Note: the PDK is modified. The flow below ran on IHP SG13G2 with a modified .lib file, in which the cells' delays, pin capacitances and power were randomly rescaled. The results are therefore not those of the original IHP SG13G2. The other PDK files (.lef, .gds, wire RC) are unchanged.

### src/rtl/acc_cpu_controller.sv
// Fetch/decode/execute sequencer for the 8-bit accumulator CPU.
// Drives shared-memory requests and the accumulator load/select/ALU controls.
module acc_cpu_controller #(
    parameter int ADDR_W = 4
) (
    input  logic              clk,
    input  logic              reset_n,
    input  logic [7:0]        mem_rdata,
    input  logic              mem_ready,
    input  logic              acc_zero,
    output logic              mem_req,
    output logic              mem_we,
    output logic [ADDR_W-1:0] mem_addr,
    output logic              acc_load_en,
    output logic              acc_src,
    output logic [1:0]        alu_op,
    output logic [ADDR_W-1:0] pc,
    output logic [7:0]        ir,
    output logic              halted
);

    typedef enum logic [1:0] {
        ST_FETCH  = 2'd0,
        ST_DECODE = 2'd1,
        ST_MEM    = 2'd2,
        ST_HALT   = 2'd3
    } state_t;

    localparam logic [3:0] OP_LDA = 4'd1;
    localparam logic [3:0] OP_STA = 4'd2;
    localparam logic [3:0] OP_ADD = 4'd3;
    localparam logic [3:0] OP_SUB = 4'd4;
    localparam logic [3:0] OP_JMP = 4'd5;
    localparam logic [3:0] OP_JZ  = 4'd6;
    localparam logic [3:0] OP_HLT = 4'd7;

    localparam logic [ADDR_W-1:0] PC_ONE = {{(ADDR_W-1){1'b0}}, 1'b1};

    state_t            state_r;
    logic [ADDR_W-1:0] pc_r;
    logic [7:0]        ir_r;
    logic              halted_r;
    logic              req_r;
    logic              we_r;
    logic [ADDR_W-1:0] addr_r;
    logic              src_r;
    logic [1:0]        alu_op_r;
    logic              load_op_r;

    logic [3:0]        opcode_s;
    logic [ADDR_W-1:0] operand_s;

    assign opcode_s  = ir_r[7:4];
    assign operand_s = ir_r[ADDR_W-1:0];

    function automatic logic [1:0] alu_op_of(input logic [3:0] op);
        case (op)
            OP_ADD:  alu_op_of = 2'b01;
            OP_SUB:  alu_op_of = 2'b10;
            default: alu_op_of = 2'b00;
        endcase
    endfunction

    // Sequencer state, PC/IR and all state-derived controls, registered together.
    always_ff @(posedge clk) begin
        if (!reset_n) begin
            state_r   <= ST_FETCH;
            pc_r      <= '0;
            ir_r      <= 8'h00;
            halted_r  <= 1'b0;
            req_r     <= 1'b1;
            we_r      <= 1'b0;
            addr_r    <= '0;
            src_r     <= 1'b0;
            alu_op_r  <= 2'b00;
            load_op_r <= 1'b0;
        end else begin
            case (state_r)
                ST_FETCH: begin
                    if (mem_ready) begin
                        ir_r    <= mem_rdata;
                        pc_r    <= pc_r + PC_ONE;
                        req_r   <= 1'b0;
                        state_r <= ST_DECODE;
                    end else begin
                        state_r <= ST_FETCH;
                    end
                end
                ST_DECODE: begin
                    case (opcode_s)
                        OP_HLT: begin
                            halted_r <= 1'b1;
                            state_r  <= ST_HALT;
                        end
                        OP_JMP: begin
                            pc_r    <= operand_s;
                            addr_r  <= operand_s;
                            req_r   <= 1'b1;
                            state_r <= ST_FETCH;
                        end
                        OP_JZ: begin
                            pc_r    <= acc_zero ? operand_s : pc_r;
                            addr_r  <= acc_zero ? operand_s : pc_r;
                            req_r   <= 1'b1;
                            state_r <= ST_FETCH;
                        end
                        OP_LDA, OP_STA, OP_ADD, OP_SUB: begin
                            addr_r    <= operand_s;
                            req_r     <= 1'b1;
                            we_r      <= (opcode_s == OP_STA);
                            load_op_r <= (opcode_s != OP_STA);
                            src_r     <= (opcode_s == OP_ADD) || (opcode_s == OP_SUB);
                            alu_op_r  <= alu_op_of(opcode_s);
                            state_r   <= ST_MEM;
                        end
                        default: begin
                            addr_r  <= pc_r;
                            req_r   <= 1'b1;
                            state_r <= ST_FETCH;
                        end
                    endcase
                end
                ST_MEM: begin
                    // Address/strobe stay put until the memory accepts the transfer.
                    if (mem_ready) begin
                        addr_r    <= pc_r;
                        we_r      <= 1'b0;
                        load_op_r <= 1'b0;
                        src_r     <= 1'b0;
                        alu_op_r  <= 2'b00;
                        state_r   <= ST_FETCH;
                    end else begin
                        state_r <= ST_MEM;
                    end
                end
                ST_HALT: begin
                    state_r <= ST_HALT;
                end
                default: begin
                    state_r <= ST_FETCH;
                end
            endcase
        end
    end

    // Strobes are forced low while reset is held so a mid-transfer reset cannot write or load.
    assign mem_req     = req_r & reset_n;
    assign mem_we      = we_r & reset_n;
    assign acc_load_en = load_op_r & mem_ready & reset_n;
    assign mem_addr    = addr_r;
    assign acc_src     = src_r;
    assign alu_op      = alu_op_r;
    assign pc          = pc_r;
    assign ir          = ir_r;
    assign halted      = halted_r;

endmodule

### config.mk
export PLATFORM = ihp-sg13g2
export DESIGN_NAME = acc_cpu_controller
export DESIGN_NICKNAME = d
export VERILOG_FILES = /design/src/rtl/acc_cpu_controller.sv
export SDC_FILE = /design/constraint.sdc
export NUM_CORES = 1
export LEC_CHECK = 0
export ABC_AREA = 1
export BUFFER_PORTS_ARGS = -buffer_cell sg13g2_buf_2
export CORE_MARGIN = 20
export CORE_UTILIZATION = 40
export CTS_BUF_LIST = sg13g2_buf_4 sg13g2_buf_8
export DETAILED_ROUTE_END_ITERATION = 6
export GPL_TIMING_DRIVEN = 0
export LIB_FILES = /design/modified/sg13g2_stdcell_typ_1p20V_25C.lib
export SYNTH_ARGS = -nofsm -noshare
export SYNTH_HDL_FRONTEND = slang
export SYNTH_SLANG_ARGS = --single-unit
export TNS_END_PERCENT = 20
### constraint.sdc
create_clock -name clk -period 2.7 [get_ports clk]
set_input_delay 0 -clock clk [delete_from_list [all_inputs] [get_ports clk]]
set_output_delay 0 -clock clk [all_outputs]
set_load 0.01 [all_outputs]
### ihp-sg13g2_excerpts/config.mk
# From ihp-sg13g2/config.mk (excerpt)
# The design's config.mk overrides what is set with ?=.
export DONT_USE_CELLS += \
sg13g2_lgcp_1 \
sg13g2_sighold \
sg13g2_slgcp_1 \
sg13g2_dfrbp_2
export IO_PLACER_V ?= Metal2
export IO_PLACER_H ?= Metal3
export MIN_ROUTING_LAYER    ?= Metal2
export MAX_ROUTING_LAYER    ?= Metal5
### ihp-sg13g2_excerpts/tech.lef
# From ihp-sg13g2/lef/sg13g2_tech.lef (excerpt)
LAYER Metal1
  TYPE ROUTING ;
  DIRECTION HORIZONTAL ;
  PITCH 0.42 ;
  WIDTH 0.16 ;
END Metal1
LAYER Metal2
  TYPE ROUTING ;
  DIRECTION VERTICAL ;
  PITCH 0.48 ;
  WIDTH 0.20 ;
END Metal2
LAYER Metal3
  TYPE ROUTING ;
  DIRECTION HORIZONTAL ;
  PITCH 0.42 ;
  WIDTH 0.20 ;
END Metal3
LAYER Metal4
  TYPE ROUTING ;
  DIRECTION VERTICAL ;
  PITCH 0.48 ;
  WIDTH 0.20 ;
END Metal4
LAYER Metal5
  TYPE ROUTING ;
  DIRECTION HORIZONTAL ;
  PITCH 0.42 ;
  WIDTH 0.20 ;
END Metal5
# From ihp-sg13g2/lef/sg13g2_stdcell.lef (excerpt)
SITE CoreSite
  CLASS CORE ;
  SIZE 0.48 BY 3.78 ;
END CoreSite
### ihp-sg13g2_excerpts/setRC.tcl
# From ihp-sg13g2/setRC.tcl (excerpt)
# kohm/um and pF/um, for estimates until the routed wires are extracted.
set_layer_rc -layer Metal2 -resistance 2.53519E-03 -capacitance 1.69121E-04
set_layer_rc -layer Metal3 -resistance 1.54329E-03 -capacitance 1.82832E-04
set_layer_rc -layer Metal4 -resistance 6.31424E-04 -capacitance 1.66454E-04
set_layer_rc -layer Metal5 -resistance 6.84051E-04 -capacitance 8.57431E-05
set_wire_rc -signal -resistance 2.07259E-03 -capacitance 1.73072E-04
set_wire_rc -clock -resistance 2.48603E-03 -capacitance 1.44812E-04
### ihp-sg13g2_excerpts/modified/cells.lib
/* Modified .lib (not the original IHP SG13G2 values) */
/* An excerpt, not the whole library; the values are the modified ones that the flow read. Cells:
   for some kinds of gate, the type with the most instances after synthesis of the first run. It
   also covers part of the worst setup path after synthesis of the first run. Delay tables are given
   for some arcs of that path, cut to the rows and columns near its slews and loads. Of an arc's
   conditions, only those that set its delay on the path are kept. The other tables are samples, cut
   to their first index points. Everything else is left out. */
/* /design/modified/sg13g2_stdcell_typ_1p20V_25C.lib (modified) */
library (sg13g2_stdcell_typ_1p20V_25C) {
  delay_model : table_lookup;
  capacitive_load_unit (1,pf);
  leakage_power_unit : "1pW";
  time_unit : "1ns";
  voltage_unit : "1V";
  input_threshold_pct_fall : 50;
  input_threshold_pct_rise : 50;
  nom_voltage : 1.2;
  output_threshold_pct_fall : 50;
  output_threshold_pct_rise : 50;
  slew_lower_threshold_pct_fall : 20;
  slew_lower_threshold_pct_rise : 20;
  slew_upper_threshold_pct_fall : 80;
  slew_upper_threshold_pct_rise : 80;
  power_lut_template (POWER_7x7ds1) {
    variable_1 : input_transition_time;
    variable_2 : total_output_net_capacitance;
  }
  lu_table_template (TIMING_DELAY_7x7ds1) {
    variable_1 : input_net_transition;
    variable_2 : total_output_net_capacitance;
  }
  power_lut_template (passive_POWER_7x1ds1) {
    variable_1 : input_transition_time;
  }
  cell (sg13g2_a21oi_1) {
    area : 9.072;
    cell_leakage_power : 264.442;
    pin (Y) {
      direction : "output";
      function : "!((A1*A2)+B1)";
      timing () {
        related_pin : "A1";
        timing_sense : negative_unate;
        timing_type : combinational;
        cell_fall (TIMING_DELAY_7x7ds1) {
          index_1 ("0.0186, 0.0966, 0.174, 0.3294");
          index_2 ("0.001, 0.0234, 0.039");
          values ( \
            "0.0402769, 0.136963, 0.202269", \
            "0.0700053, 0.179813, 0.245709", \
            "0.0886036, 0.217501, 0.287063", \
            "0.114368, 0.277187, 0.358211" \
          );
        }
      }
      timing () {
        related_pin : "B1";
        timing_sense : negative_unate;
        timing_type : combinational;
        when : "(A1 * !A2)";
        cell_fall (TIMING_DELAY_7x7ds1) {
          index_1 ("0.0186, 0.0966");
          index_2 ("0.001, 0.0234");
          values ( \
            "0.0227063, 0.0758402", \
            "0.0449295, 0.122933" \
          );
        }
      }
      internal_power () {
        related_pin : "B1";
        rise_power (POWER_7x7ds1) {
          index_1 ("0.0186, 0.0966, 0.174");
          index_2 ("0.001, 0.0234");
          values ( \
            "0.00145515, 0.00174549", \
            "0.00141658, 0.00158401", \
            "0.00151651, 0.00153434" \
          );
        }
      }
    }
    pin (A1) {
      direction : "input";
      capacitance : 0.00232072;
    }
    pin (A2) {
      direction : "input";
      capacitance : 0.00234811;
    }
    pin (B1) {
      direction : "input";
      capacitance : 0.00221628;
    }
  }
  cell (sg13g2_buf_2) {
    area : 9.072;
    cell_leakage_power : 393.953;
    pin (X) {
      direction : "output";
      function : "A";
      timing () {
        related_pin : "A";
        timing_sense : positive_unate;
        timing_type : combinational;
        cell_rise (TIMING_DELAY_7x7ds1) {
          index_1 ("0.0186, 0.0966, 0.174");
          index_2 ("0.001, 0.0468");
          values ( \
            "0.107651, 0.242308", \
            "0.179536, 0.316268", \
            "0.226047, 0.365624" \
          );
        }
      }
    }
    pin (A) {
      direction : "input";
      capacitance : 0.00264545;
    }
  }
  cell (sg13g2_dfrbpq_1) {
    area : 48.9888;
    cell_leakage_power : 689.197;
    pin (Q) {
      direction : "output";
      function : "IQ";
      timing () {
        related_pin : "CLK";
        timing_sense : non_unate;
        timing_type : rising_edge;
        cell_rise (TIMING_DELAY_7x7ds1) {
          index_1 ("0.0186, 0.0966");
          index_2 ("0.0234, 0.039, 0.0648");
          values ( \
            "0.35449, 0.423795, 0.538787", \
            "0.415523, 0.485014, 0.599434" \
          );
        }
      }
    }
    pin (CLK) {
      direction : "input";
      capacitance : 0.0026035;
      internal_power () {
        rise_power (passive_POWER_7x1ds1) {
          index_1 ("0.0186, 0.0966");
          values ( \
            "0.00950025, 0.00916803" \
          );
        }
      }
    }
    pin (D) {
      direction : "input";
      capacitance : 0.00133444;
    }
    pin (RESET_B) {
      direction : "input";
      capacitance : 0.00478146;
    }
    ff (IQ,IQN) {
      clear : "RESET_B'";
      clocked_on : "CLK";
      next_state : "D";
    }
  }
  cell (sg13g2_inv_1) {
    area : 5.4432;
    cell_leakage_power : 152.468;
    pin (Y) {
      direction : "output";
      function : "!(A)";
      timing () {
        related_pin : "A";
        timing_sense : negative_unate;
        timing_type : combinational;
        cell_rise (TIMING_DELAY_7x7ds1) {
          index_1 ("0.0186, 0.0966, 0.174");
          index_2 ("0.001, 0.0234, 0.039");
          values ( \
            "0.0259115, 0.10697, 0.161453", \
            "0.0501901, 0.160498, 0.217151", \
            "0.0623187, 0.202898, 0.266159" \
          );
        }
      }
    }
    pin (A) {
      direction : "input";
      capacitance : 0.00266673;
    }
  }
  cell (sg13g2_nand2_1) {
    area : 7.2576;
    cell_leakage_power : 101.557;
    pin (Y) {
      direction : "output";
      function : "!(A*B)";
      timing () {
        related_pin : "A";
        timing_sense : negative_unate;
        timing_type : combinational;
        cell_fall (TIMING_DELAY_7x7ds1) {
          index_1 ("0.174, 0.3294, 0.6408");
          index_2 ("0.001, 0.0234");
          values ( \
            "0.126284, 0.3863", \
            "0.160001, 0.493738", \
            "0.207817, 0.652272" \
          );
        }
      }
    }
    pin (A) {
      direction : "input";
      capacitance : 0.00328996;
    }
    pin (B) {
      direction : "input";
      capacitance : 0.00339506;
    }
  }
  cell (sg13g2_nor2_1) {
    area : 7.2576;
    cell_leakage_power : 128.531;
    pin (Y) {
      direction : "output";
      function : "!(A+B)";
      timing () {
        related_pin : "B";
        timing_sense : negative_unate;
        timing_type : combinational;
        cell_fall (TIMING_DELAY_7x7ds1) {
          index_1 ("0.0966, 0.174");
          index_2 ("0.001, 0.0234, 0.039");
          values ( \
            "0.0630669, 0.17488, 0.229499", \
            "0.0796337, 0.225069, 0.289354" \
          );
        }
      }
      internal_power () {
        related_pin : "B";
        rise_power (POWER_7x7ds1) {
          index_1 ("0.0186, 0.0966");
          index_2 ("0.001, 0.0234, 0.039");
          values ( \
            "0.00203968, 0.00242118, 0.00242347", \
            "0.00196351, 0.00218989, 0.00222233" \
          );
        }
      }
    }
    pin (A) {
      direction : "input";
      capacitance : 0.00294946;
    }
    pin (B) {
      direction : "input";
      capacitance : 0.00283149;
    }
  }
  cell (sg13g2_nor3_2) {
    area : 16.3296;
    pin (Y) {
      direction : "output";
      function : "!(A+B+C)";
      timing () {
        related_pin : "A";
        timing_sense : negative_unate;
        timing_type : combinational;
        cell_rise (TIMING_DELAY_7x7ds1) {
          index_1 ("0.0966, 0.174");
          index_2 ("0.001, 0.0468, 0.078");
          values ( \
            "0.13854, 0.440732, 0.641939", \
            "0.160271, 0.472468, 0.673733" \
          );
        }
      }
    }
    pin (A) {
      direction : "input";
      capacitance : 0.0055869;
    }
    pin (B) {
      direction : "input";
      capacitance : 0.00557925;
    }
    pin (C) {
      direction : "input";
      capacitance : 0.00540469;
    }
  }
  cell (sg13g2_o21ai_1) {
    area : 9.072;
    cell_leakage_power : 258.346;
    pin (Y) {
      direction : "output";
      function : "!((A1+A2)*B1)";
      timing () {
        related_pin : "A1";
        timing_sense : negative_unate;
        timing_type : combinational;
        cell_rise (TIMING_DELAY_7x7ds1) {
          index_1 ("0.0186, 0.0966");
          index_2 ("0.001, 0.0234, 0.039");
          values ( \
            "0.100262, 0.33544, 0.496476", \
            "0.143022, 0.384048, 0.545508" \
          );
        }
      }
    }
    pin (A1) {
      direction : "input";
      capacitance : 0.00380985;
    }
    pin (A2) {
      direction : "input";
      capacitance : 0.00377488;
    }
    pin (B1) {
      direction : "input";
      capacitance : 0.00362688;
    }
  }
  cell (sg13g2_tiehi) {
    area : 7.2576;
    cell_leakage_power : 105.1;
    pin (L_HI) {
      direction : "output";
      function : "1";
    }
  }
  cell (sg13g2_xnor2_1) {
    area : 14.5152;
    cell_leakage_power : 432.383;
    pin (Y) {
      direction : "output";
      function : "!(A^B)";
      timing () {
        related_pin : "A";
        timing_sense : non_unate;
        timing_type : combinational;
        cell_rise (TIMING_DELAY_7x7ds1) {
          index_1 ("0.0186, 0.0966");
          index_2 ("0.001, 0.0234, 0.039");
          values ( \
            "0.103353, 0.354188, 0.525059", \
            "0.155682, 0.415308, 0.58687" \
          );
        }
      }
    }
    pin (A) {
      direction : "input";
      capacitance : 0.00460987;
    }
    pin (B) {
      direction : "input";
      capacitance : 0.00417241;
    }
  }
}
# results with the modified .lib
* Word level (Yosys, flattened, before mapping)
Index checks and enable logic that the tools add are counted.
** Storage, ports and cells
- Register bits :: 25
- Latch bits :: 0
- RAM bits :: 0
- Memory bits (read-only) :: 0
- Input bits :: 12
- Word-level logic and storage cells :: 67
- Memories kept :: 0
** Operators by class
- $add $sub $neg :: 1
- $mul :: 0
- Div/mod/pow operators :: 0
- Magnitude comparators :: 0
- Equal/unequal tests :: 16
- Shift operators :: 0
- Multiplexer cells :: 24
- Bitwise gates (word level) :: 4
- Reduce and logical (&&, ||, !) cells :: 12
** Operators with widths (number)
- $pmux W4 S2 :: 3
- $eq A4 B3 Y1 const B :: 4
- $mux W4 :: 3
- $pmux W2 S2 :: 3
- $pmux W4 S3 :: 1
- $reduce_and A3 Y1 :: 4
- $eq A4 B2 Y1 const B :: 2
- $ne A2 B2 Y1 const B :: 4
- $pmux W1 S2 :: 4
- $pmux W2 S4 :: 1
- $mux W1 :: 6
- $mux W2 :: 3
- $reduce_or A5 Y1 :: 1
- $add A4 B1 Y4 const B :: 1
- $and A1 B1 Y1 :: 4
- $eq A2 B2 Y1 const B :: 2
- $eq A4 B1 Y1 const B :: 1
- $ne A4 B2 Y1 const B :: 1
- $reduce_and A2 Y1 :: 2
- $reduce_bool A2 Y1 :: 2
- $reduce_or A4 Y1 :: 1
- $ne A3 B1 Y1 const B :: 1
- $eq A2 B1 Y1 const B :: 1
- $logic_not A2 Y1 :: 1
- $logic_or A1 B1 Y1 :: 1

* Logic depth before layout (Yosys ltp)
Gate-level depths: netlist of the first run.
- Word-level depth :: 4
- Mapped depth :: 10
- Mapped depth without buffers :: 10

* Worst setup path after synthesis of the first run
Ideal clock, no wire load.
- Kind :: register -> register
- Start :: register ir_r[4] (netlist: ir[4])
- End :: register addr_r[0] (netlist: mem_addr[0])
- Arrival time :: 1.169 ns
- Setup slack :: 1.332 ns
- Stages on the path, launching flop included :: 8
- Clock period less this slack :: 1.368 ns
- Path through :: dfrbpq_1 nand2_1 nor3_2 nor2_1 a21oi_2 a21oi_1 inv_1 a21oi_1
** On the way
- Word-level cells in the longest chain between the ends :: 4
- Elaborated cells between the ends (all ways) :: 12
- Classes of those cells :: eq/ne (8); mux (2); reduce/logical (2)
** RTL lines
- start, declared :: RTL line 41 : logic [7:0] ir_r;
- start signal, assigned :: RTL line 81 : ir_r <= mem_rdata;
- $eq A4 B2 Y1, or another cell as far along :: RTL line 90 : case (opcode_s)
- $reduce_or A5 Y1 (no line)
- $pmux W4 S3 :: RTL line 90
- $pmux W4 S2 :: RTL line 78 : case (state_r)
- end signal, assigned :: RTL line 97 : addr_r <= operand_s;
- end signal, assigned :: RTL line 103 : addr_r <= acc_zero ? operand_s : pc_r;
- end signal, assigned :: RTL line 108 : addr_r <= operand_s;
- end, declared :: RTL line 45 : logic [ADDR_W-1:0] addr_r;
Parallel ways exist; a longest one is shown, timed or not.
A chain may end at the register's enable or synchronous reset.

* Final worst setup path of the first run
- Start :: input reset_n
- End :: output acc_load_en
** On the way
- Word-level cells in the longest chain between the ends :: 1
** RTL lines
- start, declared :: RTL line 7 : input logic reset_n,
- $and A1 B1 Y1 :: RTL line 149 : assign acc_load_en = load_op_r & mem_ready & reset_n;
- end, declared :: RTL line 14 : output logic acc_load_en,
Every way passes these cells.

* Cells and area after synthesis of the first run, for the excerpt's cell types
** Instances and area
- nor2_1 :: number 45, area 326.6 µm²
- inv_1 :: number 45, area 244.9 µm²
- a21oi_1 :: number 44, area 399.2 µm²
- dfrbpq_1 :: number 25, area 1224.7 µm²
- nand2_1 :: number 6, area 43.5 µm²
- nor3_2 :: number 2, area 32.7 µm²
- buf_2 :: number 2, area 18.1 µm²
- xnor2_1 :: number 1, area 14.5 µm²
- o21ai_1 :: number 1, area 9.1 µm²
- tiehi :: number 1, area 7.3 µm²
- types not in the excerpt (11) :: number 35, area 364.6 µm²
- all cells :: number 207, area 2685.2 µm²

* Slew, load and delay along the worst setup path after synthesis of the first run
Ideal clock, no wire load.
** Start of the path
- Kind :: register -> register
- Clock arrival at the launching flip-flop :: 0.0000 ns
** Arcs
- dfrbpq_1 :: arc CLK -> Q, edge in and out rise -> rise, input transition 0.0000 ns, load capacitance 0.0283 pF, cell delay 0.3617 ns
- nand2_1 :: arc A -> Y, edge in and out rise -> fall, input transition 0.1964 ns, load capacitance 0.0083 pF, cell delay 0.2194 ns
- nor3_2 :: arc A -> Y, edge in and out fall -> rise, input transition 0.1695 ns, load capacitance 0.0079 pF, cell delay 0.2059 ns
- nor2_1 :: arc B -> Y, edge in and out rise -> fall, input transition 0.1518 ns, load capacitance 0.0072 pF, cell delay 0.1123 ns
- a21oi_2 :: arc B1 -> Y, edge in and out fall -> rise, input transition 0.0845 ns, load capacitance 0.0183 pF, cell delay 0.1190 ns
- a21oi_1 :: arc A1 -> Y, edge in and out rise -> fall, input transition 0.1106 ns, load capacitance 0.0026 pF, cell delay 0.0816 ns
- inv_1 :: arc A -> Y, edge in and out fall -> rise, input transition 0.0533 ns, load capacitance 0.0023 pF, cell delay 0.0420 ns
- a21oi_1 :: arc B1 -> Y, edge in and out rise -> fall, input transition 0.0314 ns, load capacitance 0.0013 pF, cell delay 0.0272 ns
** End of the path
- Arrival time :: 1.1692 ns
- Required time :: 2.5015 ns
- Setup slack :: 1.3323 ns

# results with the modified .lib
==> impl_metrics.csv, run 1 <==
group,metric,value,unit
outcome,run_status,"finished clean",
clock_network,cts_setup_buffers,0,
die,ios,35,
pwr,total_power,684,uW
timing,hold_viol_final,0,
cells_and_area,final_cell_area,3420,um^2
placement,place_ws,853,ps
clock_network,path_clk_slew,90,ps
setup_path,critical_path_arrival,1770,ps
synth,synth_ff_type,"dfrbpq_1",
setup_path,cp_max_fo,8,
setup_path,cp_top_family,"buffers and inverters",
setup_path,required,2700,ps
grt,grt_max_degree,9,
timing,max_freq,566,MHz
setup_path,end_kind,"output pin",
die,initial_utilization,43.5,%
synth,ys_warn_count,1,
timing,slew_viol_final,0,
grt,grt_pass1_vias,1440,
placement,placement.io_buffers,34,
detailed_routing,dr.first_iter.drc_count,46,
die,die_height,122,um
grt,grt_usage,5.14,%
cells_and_area,area_growth,27.2,%
timing,fin_skew,11.6,ps
timing,worst_slack,933,ps
clock_network,clk_latency,420,ps
clock_network,cts_root_buf,"buf_4",
grt,grt_antenna_before_repair,0,
die,die-area,14900,um^2
detailed_routing,dr.pass1.iters,4,
timing,fin_hold_ws,9.61,ps
detailed_routing,ant_nets,0,
timing,setup_tns,0,ps
clock_network,htreeDepth,2,
synth,syn_area,2690,um^2
setup_path,cp_num_buf_inv,7,
setup_path,max_stage_delay,380,ps
synth,ys_seq_area_share,45.6,%
synth,synth_top_cell_area_share,45.6,%
setup_path,critPathKind,"in -> out",
pwr,ir_drop,1530,uV
timing,worst_pin_slew,392,ps
die,taps,0,
die,design.core.area,6170,um^2
grt,grt_pass1_wl,8.40,mm
setup_path,slowest_stage,"buf_1",
die,row_count,20,
synth,synth_area_leader_cell,"dfrbpq_1",
synth,synth.avg_cell_area,13.0,um^2
synth,synth_cell_types,21,
pwr,power.density,200,nW/um^2
timing,max_slew_margin,84.3,%
detailed_routing,post_drt_wl_per_cell,18.5,um
setup_path,cp_cell_sequence,"buf_2 > inv_1 > buf_2 > buf_1 > buf_1 > buf_1 > nor3_1 > buf_2",
placement,dpl_cell_area,3200,um^2
setup_path,reg2reg_slack,980,ps
cells_and_area,nNetsFinal,296,
timing,fin_crit_sh,65.4,%
clock_network,cts.sinks,25,
placement,detailedPlacementHpwl,4.10,mm
timing,setup_violations,0,
clock_network,cts_buffers,5,
timing,rsz0062_at_grt,"false",
cells_and_area,layout-drive-gt1-share,19.3,%
detailed_routing,via_count,1447,
clock_network,clockBufferDepth,2,
detailed_routing,vias_per_cell,5.08,
synth,synthCells,207,
pwr,power.leakage,0.332,uW
cells_and_area,num_antenna_cells,0,
setup_path,critical_path.startpoint_type,"input pin",
clock_network,cts_tree,"built",
synth,synth_common_cells,"45 x inv_1, 45 x nor2_1, 44 x a21oi_1",
die,chipWidth,122,um
clock_network,cts_resized,0,
synth,ys_ff_latch,25,
job,maxCapViolations,0,
detailed_routing,drc,0,
detailed_routing,wl,5.26,mm
synth,synth_area_leaders,"dfrbpq_1 46%, a21oi_1 15%, nor2_1 12%, inv_1 9.1%, nor3_1 4.7%",
placement,place_congestion,0.507,
hold_path,hp-class,"in -> reg",
timing,min_period,1770,ps
grt,grt-ovfl-total,0,
timing,fanout_violations,0,
==> cell usage in the layout (no fill, tap or decap), types with 2 or more instances in the layout <==
master	count
a21oi_1	44
inv_2	3
tiehi	25
buf_4	5
dfrbpq_1	25
nand2_2	3
nor2_2	2
nand2_1	6
dlygate4sd3_1	8
inv_1	48
nor3_1	14
a21oi_2	3
nor3_2	2
nor2_1	45
buf_1	5
a221oi_1	4
buf_2	36
a22oi_1	2
==> sequential cells by signal, summed over array words and instances, names as in the netlist <==
name	cells
pc	4
we_r	1
halted	1
state_r	2
load_op_r	1
acc_src	1
req_r	1
mem_addr	4
alu_op	2
ir	8
==> repair_timing <==
item / 4_1_cts / 5_1_grt
hold buffers: 8 / 0
endpoints found under the setup margin: 0 / 0
endpoints found under the hold margin: 8 / 0
==> per-stage QoR <==
step,cells,util [%]
after floorplan,231,-
after global placement,265,51.4
after detailed placement,269,51.8
after CTS,285,55.4
after global routing,285,55.4
final,285,55.4
==> per-layer routing <==
layer   GRT usage [%]  wire length, um  part of all wire (%)
Metal5              0               34                  0.65
Metal4              0               69                   1.3
Metal2           12.8             2820                    54
Metal3           8.31             2340                    44
==> power by group <==
group	switching [uW]	total [uW]	internal, uW
registers	12.7	462	449
clock network	79.6	120	39.6
logic	70.3	103	32.3
total	163	684	521
==> final timing paths <==
check                                            from                     to  cells after the start
worst max register to register  state_r[1]$_SDFF_PN0_     ir[0]$_SDFFE_PN0P_                      6
worst min register to register    halted$_SDFFE_PN0P_    halted$_SDFFE_PN0P_                      2
worst min-delay path                        mem_ready  state_r[0]$_SDFF_PN0_                      3
worst max-delay path                          reset_n            acc_load_en                      8
==> area by class of cell <==
cell class / count / area [um^2]
plain buffers: 3 / 25.4
inverters: 49 / 278
repair buffers: 46 / 468
tie cells: 25 / 181
multi-input cells: 129 / 1150
flip-flops and latches: 25 / 1220
fillers: 377 / 2750
clock buffers: 5 / 72.6
clock inverters: 3 / 16.3
==> worst min-delay path: cells and delay by family <==
kind,cells,cell delay (ps)
AND/OR/NAND/NOR,1,140
buffers and inverters,1,160
AO/OA/AOI/OAI,1,80
==> cell families (layout without fill, tap and decap cells) <==
kind of cell / Yosys count / count (layout) / synth area share [%]
compound gates: 54 / 54 / 19.8
xor+xnor: 1 / 1 / 0.541
buf+inv: 52 / 106 / 11.3
flops: 25 / 25 / 45.6
other cells: 1 / 25 / 0.270
simple gates: 74 / 74 / 22.5
No activity file was read; power rests on OpenSTA's default activity.
==> inputs of run 2 (changes only) <==
Clock period 2.7 ns to 1.5 ns, I/O delays scaled along.
# results with the modified .lib
==> impl_metrics.csv, run 2 (same netlist as run 1, synthesis figures left out) <==
group,metric,value,unit
die,row_count,20,
detailed_routing,post_drt_wl_per_cell,19.3,um
job,maxCapViolations,0,
pwr,power.leakage,0.313,uW
cells_and_area,num_antenna_cells,0,
timing,hold_viol_final,0,
detailed_routing,wl,5.68,mm
timing,worst_slack,-99.3,ps
setup_path,end_kind,"flip-flop",
grt,grt_usage,5.41,%
timing,fin_skew,10.4,ps
grt,grt_max_degree,9,
cells_and_area,final_cell_area,3690,um^2
clock_network,cts_tree,"built",
timing,fin_crit_sh,107,%
timing,setup_violations,7,
die,initial_utilization,43.5,%
clock_network,cts.sinks,25,
pwr,power.density,342,nW/um^2
hold_path,hp-class,"in -> reg",
timing,rsz0062_at_grt,"true",
die,die-area,14900,um^2
placement,placement.io_buffers,34,
clock_network,htreeDepth,2,
clock_network,cts_buffers,5,
detailed_routing,via_count,1486,
cells_and_area,largest_reg_flops,8,
timing,setup_tns,-410,ps
setup_path,critical_path.startpoint_type,"flip-flop",
pwr,ir_drop,3190,uV
grt,grt_pass1_vias,1466,
timing,min_period,1600,ps
detailed_routing,dr.first_iter.drc_count,83,
cells_and_area,mostFrequentLayoutCell,"inv_1",
setup_path,critPathKind,"reg -> reg",
outcome,run_status,"complete, but fails checks",
die,design.core.area,6170,um^2
outcome,violations,"setup timing",
cells_and_area,nNetsFinal,305,
placement,place_congestion,0.507,
detailed_routing,drc,0,
clock_network,cts_root_buf,"buf_4",
hold_path,min_delay_path_depth,4,
placement,dpl_cell_area,3200,um^2
setup_path,reg2reg_depth,7,
timing,slew_viol_final,0,
clock_network,clk_latency,420,ps
die,taps,0,
setup_path,required,1670,ps
die,die_height,122,um
detailed_routing,ant_nets,0,
timing,max_freq,625,MHz
clock_network,path_clk_slew,90,ps
grt,grt-ovfl-total,0,
die,ios,35,
timing,fanout_violations,0,
grt,grt_antenna_before_repair,0,
cells_and_area,mostFrequentLayoutCells,"41 x inv_1, 38 x buf_2, 38 x nor2_1, 33 x a21oi_1, 25 x tiehi",
setup_path,critical_path_arrival,1770,ps
detailed_routing,dr.pass1.iters,4,
cells_and_area,final_util,59.8,%
cells_and_area,area_growth,37.3,%
timing,max_slew_margin,84.0,%
setup_path,cp_max_fo,4,
timing,worst_pin_slew,402,ps
detailed_routing,vias_per_cell,5.05,
die,chipWidth,122,um
placement,detailedPlacementHpwl,4.10,mm
grt,grt_pass1_wl,8.85,mm
cells_and_area,layout-drive-gt1-share,32.7,%
clock_network,clockBufferDepth,2,
==> run 2: layout make-up <==
type	instances	area, um^2
fill	364	2480
multi-input combinational	129	1260
timing repair buffer	55	591
sequential	25	1240
buffer	3	27.2
inverter	49	301
tie	25	181
clock inverter	3	16.3
clock buffer	5	72.6
==> run 2: worst paths after layout <==
| path | startpoint | end | slack (ps) |
|---|---|---|---|
| max | ir[6]$_SDFFE_PN0P_ | state_r[1]$_SDFF_PN0_ | -100 |
| min | mem_ready | we_r$_SDFFE_PN0P_ | 30 |
| max reg2reg | ir[6]$_SDFFE_PN0P_ | state_r[1]$_SDFF_PN0_ | -100 |
| min reg2reg | halted$_SDFFE_PN0P_ | halted$_SDFFE_PN0P_ | 470 |
==> run 2: metrics by stage <==
stage | total power, uW | setup WS [ps] | instances | hold WS, ps
global route | 1340 | -223 | 294 | 9.48
floorplan | 959 | 132 | 231 | 129
finish | 1260 | -99.3 | 294 | 25.8
global placement | 1020 | -131 | 265 | 338
CTS | 1250 | -10.6 | 290 | 2.48
detailed placement | 1030 | -347 | 269 | 342
==> run 2: repair_timing <==
item | 4_1_cts | 5_1_grt
pin swaps | 3 | 10
setup buffers | 5 | 4
endpoints found under the setup margin | 25 | 25
hold buffers | 8 | 0
endpoints found under the hold margin | 8 | 0
gates resized for setup | 15 | 33
==> run 2: where the power goes <==
group | internal, uW | switching, uW
combinational | 69.0 | 142
sequential | 811 | 24.6
clock | 71.3 | 144
==> run 2: per-layer routing <==
layer | vias to the layer above | global-route usage, % | wire, um
Metal5 | - | 0 | 0
Metal3 | 27 | 8.46 | 2430
Metal1 | 832 | - | -
Metal4 | 0 | 0 | 135
Metal2 | 627 | 13.8 | 3120
==> run 2: worst max-delay path, stage by stage, from the launching register on <==
cell      delay, ps
dfrbpq_2        370
inv_2            60
nor2_2          160
inv_2           100
nor3_2          210
buf_1           220
a21oi_1          60
a221oi_1        180
==> inputs of run 3 (changes only) <==
Settings changed: CTS_BUF_LIST sg13g2_buf_4 sg13g2_buf_8 to sg13g2_buf_8, CTS_CLUSTER_SIZE from default to 5.
# results with the modified .lib
==> impl_metrics.csv, run 3 (same netlist as run 1, synthesis figures left out) <==
group,metric,value,unit
clock_network,cts.sinks,25,
setup_path,end_kind,"flip-flop",
setup_path,cp-endpoint,"mem_addr[3]$_SDFFE_PN0P_",
timing,fin_crit_sh,103,%
placement,placement.io_buffers,34,
cells_and_area,final_cell_area,3590,um^2
placement,dp_cells,269,
timing,max_freq,650,MHz
timing,rsz0062_at_grt,"true",
clock_network,clk_latency,310,ps
timing,max_slew_margin,84.0,%
timing,worst_pin_slew,402,ps
setup_path,slowest_stage,"dfrbpq_2",
job,maxCapViolations,0,
die,taps,0,
pwr,power.density,377,nW/um^2
cells_and_area,nNetsFinal,295,
die,ios,35,
pwr,ir_drop,3520,uV
setup_path,max_stage_delay,350,ps
detailed_routing,post_drt_wl_per_cell,19.3,um
timing,slew_viol_final,0,
outcome,violations,"setup timing",
outcome,run_status,"complete, but fails checks",
cells_and_area,area_growth,33.8,%
placement,dpl_cell_area,3200,um^2
timing,fin_skew,4.74,ps
cells_and_area,num_antenna_cells,0,
pwr,total_power,1350,uW
die,row_count,20,
grt,grt_pass1_vias,1442,
die,initial_utilization,43.5,%
die,design.core.area,6170,um^2
timing,worst_slack,-37.9,ps
setup_path,rr_endpoint,"mem_addr[3]$_SDFFE_PN0P_",
timing,setup_tns,-188,ps
setup_path,reg2reg_slack,-40,ps
detailed_routing,dr.first_iter.drc_count,96,
setup_path,reg2reg_depth,9,
detailed_routing,via_count,1482,
setup_path,cp_max_fo,8,
grt,grt_usage,5.31,%
grt,grt-ovfl-total,0,
setup_path,cp_num_buf_inv,3,
setup_path,crit_start,"ir[6]$_SDFFE_PN0P_",
die,chipWidth,122,um
timing,setup_violations,6,
cells_and_area,final_util,58.2,%
die,die_height,122,um
pwr,power.leakage,0.321,uW
hold_path,hp-class,"in -> reg",
grt,grt_max_degree,9,
clock_network,cts_buffers,5,
clock_network,clockBufferDepth,2,
detailed_routing,vias_per_cell,5.22,
clock_network,path_clk_slew,60,ps
setup_path,required,1630,ps
setup_path,critPathKind,"reg -> reg",
cells_and_area,final_cells,284,
setup_path,crit_cells,9,
detailed_routing,dr.pass1.iters,4,
setup_path,critical_path_arrival,1660,ps
grt,grt_antenna_before_repair,0,
detailed_routing,ant_nets,0,
cells_and_area,layout-drive-gt1-share,33.8,%
timing,hold_viol_final,0,
grt,grt_pass1_wl,8.63,mm
setup_path,cp_top_family,"simple AND/OR/NAND/NOR gates",
clock_network,cts_tree,"built",
setup_path,r2r-start,"ir[6]$_SDFFE_PN0P_",
timing,min_period,1540,ps
cells_and_area,mostFrequentLayoutCell,"inv_1",
cells_and_area,mostFrequentLayoutCells,"41 x inv_1, 38 x buf_2, 37 x nor2_1, 35 x a21oi_1, 25 x tiehi",
setup_path,cp_cell_sequence,"inv_2 > nor2_2 > inv_2 > nor3_2 > nor2_2 > a21oi_2 > a21oi_2 > inv_2 > a21oi_2",
timing,fanout_violations,0,
clock_network,htreeDepth,2,
placement,detailedPlacementHpwl,4.10,mm
die,die-area,14900,um^2
detailed_routing,drc,0,
detailed_routing,wl,5.48,mm
cells_and_area,largest_reg_flops,8,
setup_path,critical_path.startpoint_type,"flip-flop",
placement,place_congestion,0.507,
clock_network,cts_root_buf,"buf_8",
run 3: cell count changes in the layout (fill, tap and decap cells not counted), sizes merged:
| cell | before | now |
|---|---|---|
| buf | 55 | 52 |
| dlygate4sd3 | 8 | 1 |
run 3: final cells by class:
class | instances | area, um^2
flip-flops and latches | 25 | 1240
clock inverters | 3 | 16.3
clock buffers | 5 | 118
fillers | 367 | 2580
tie cells | 25 | 181
repair buffers | 45 | 455
plain buffers | 3 | 27.2
multi-input cells | 129 | 1260
inverters | 49 | 301
run 3: metrics by stage:
stage	setup slack [ps]	hold WS, ps
after floorplan	132	129
after global placement	-131	338
after detailed placement	-347	342
after CTS	-10.8	4.95
after global routing	-148	6.10
final	-37.9	21.1
run 3: worst register-to-register path, delay by kind of cell (launching register included):
family,cells,stage delay (ps)
AND/OR/NAND/NOR,3,490
flip-flops,1,350
AO/OA/AOI/OAI,3,310
buffers and inverters,3,220
run 3: repair_timing:
action,CTS,global route
setup endpoints to repair,24,24
gates resized for setup,15,33
endpoints found under the hold margin,0,1
setup buffers,3,3
pin swaps,4,4
hold buffers,0,1
run 3: where the power goes:
group	internal [uW]	switching (uW)
logic	63.9	140
clock network	140	167
registers	817	25.1
total	1020	332
run 3: how the worst min path moves through the flow:
stage	startpoint	to	slack (ps)	cells past startpoint
final	mem_rdata[7]	ir[7]$_SDFFE_PN0P_	20	3
after floorplan	mem_ready	acc_load_en	130	2
after CTS	mem_rdata[4]	ir[4]$_SDFFE_PN0P_	5	3
after global placement	mem_rdata[6]	ir[6]$_SDFFE_PN0P_	340	3
after global routing	mem_rdata[7]	ir[7]$_SDFFE_PN0P_	6	3
after detailed placement	mem_rdata[6]	ir[6]$_SDFFE_PN0P_	340	3
run 3: metal layers:
layer   part of all wire, %  routed length [um]  GRT usage, %
Metal5                    0                   0             0
Metal4                  1.7                  94             0
Metal3                   44                2430          8.71
Metal2                   54                2960          13.0
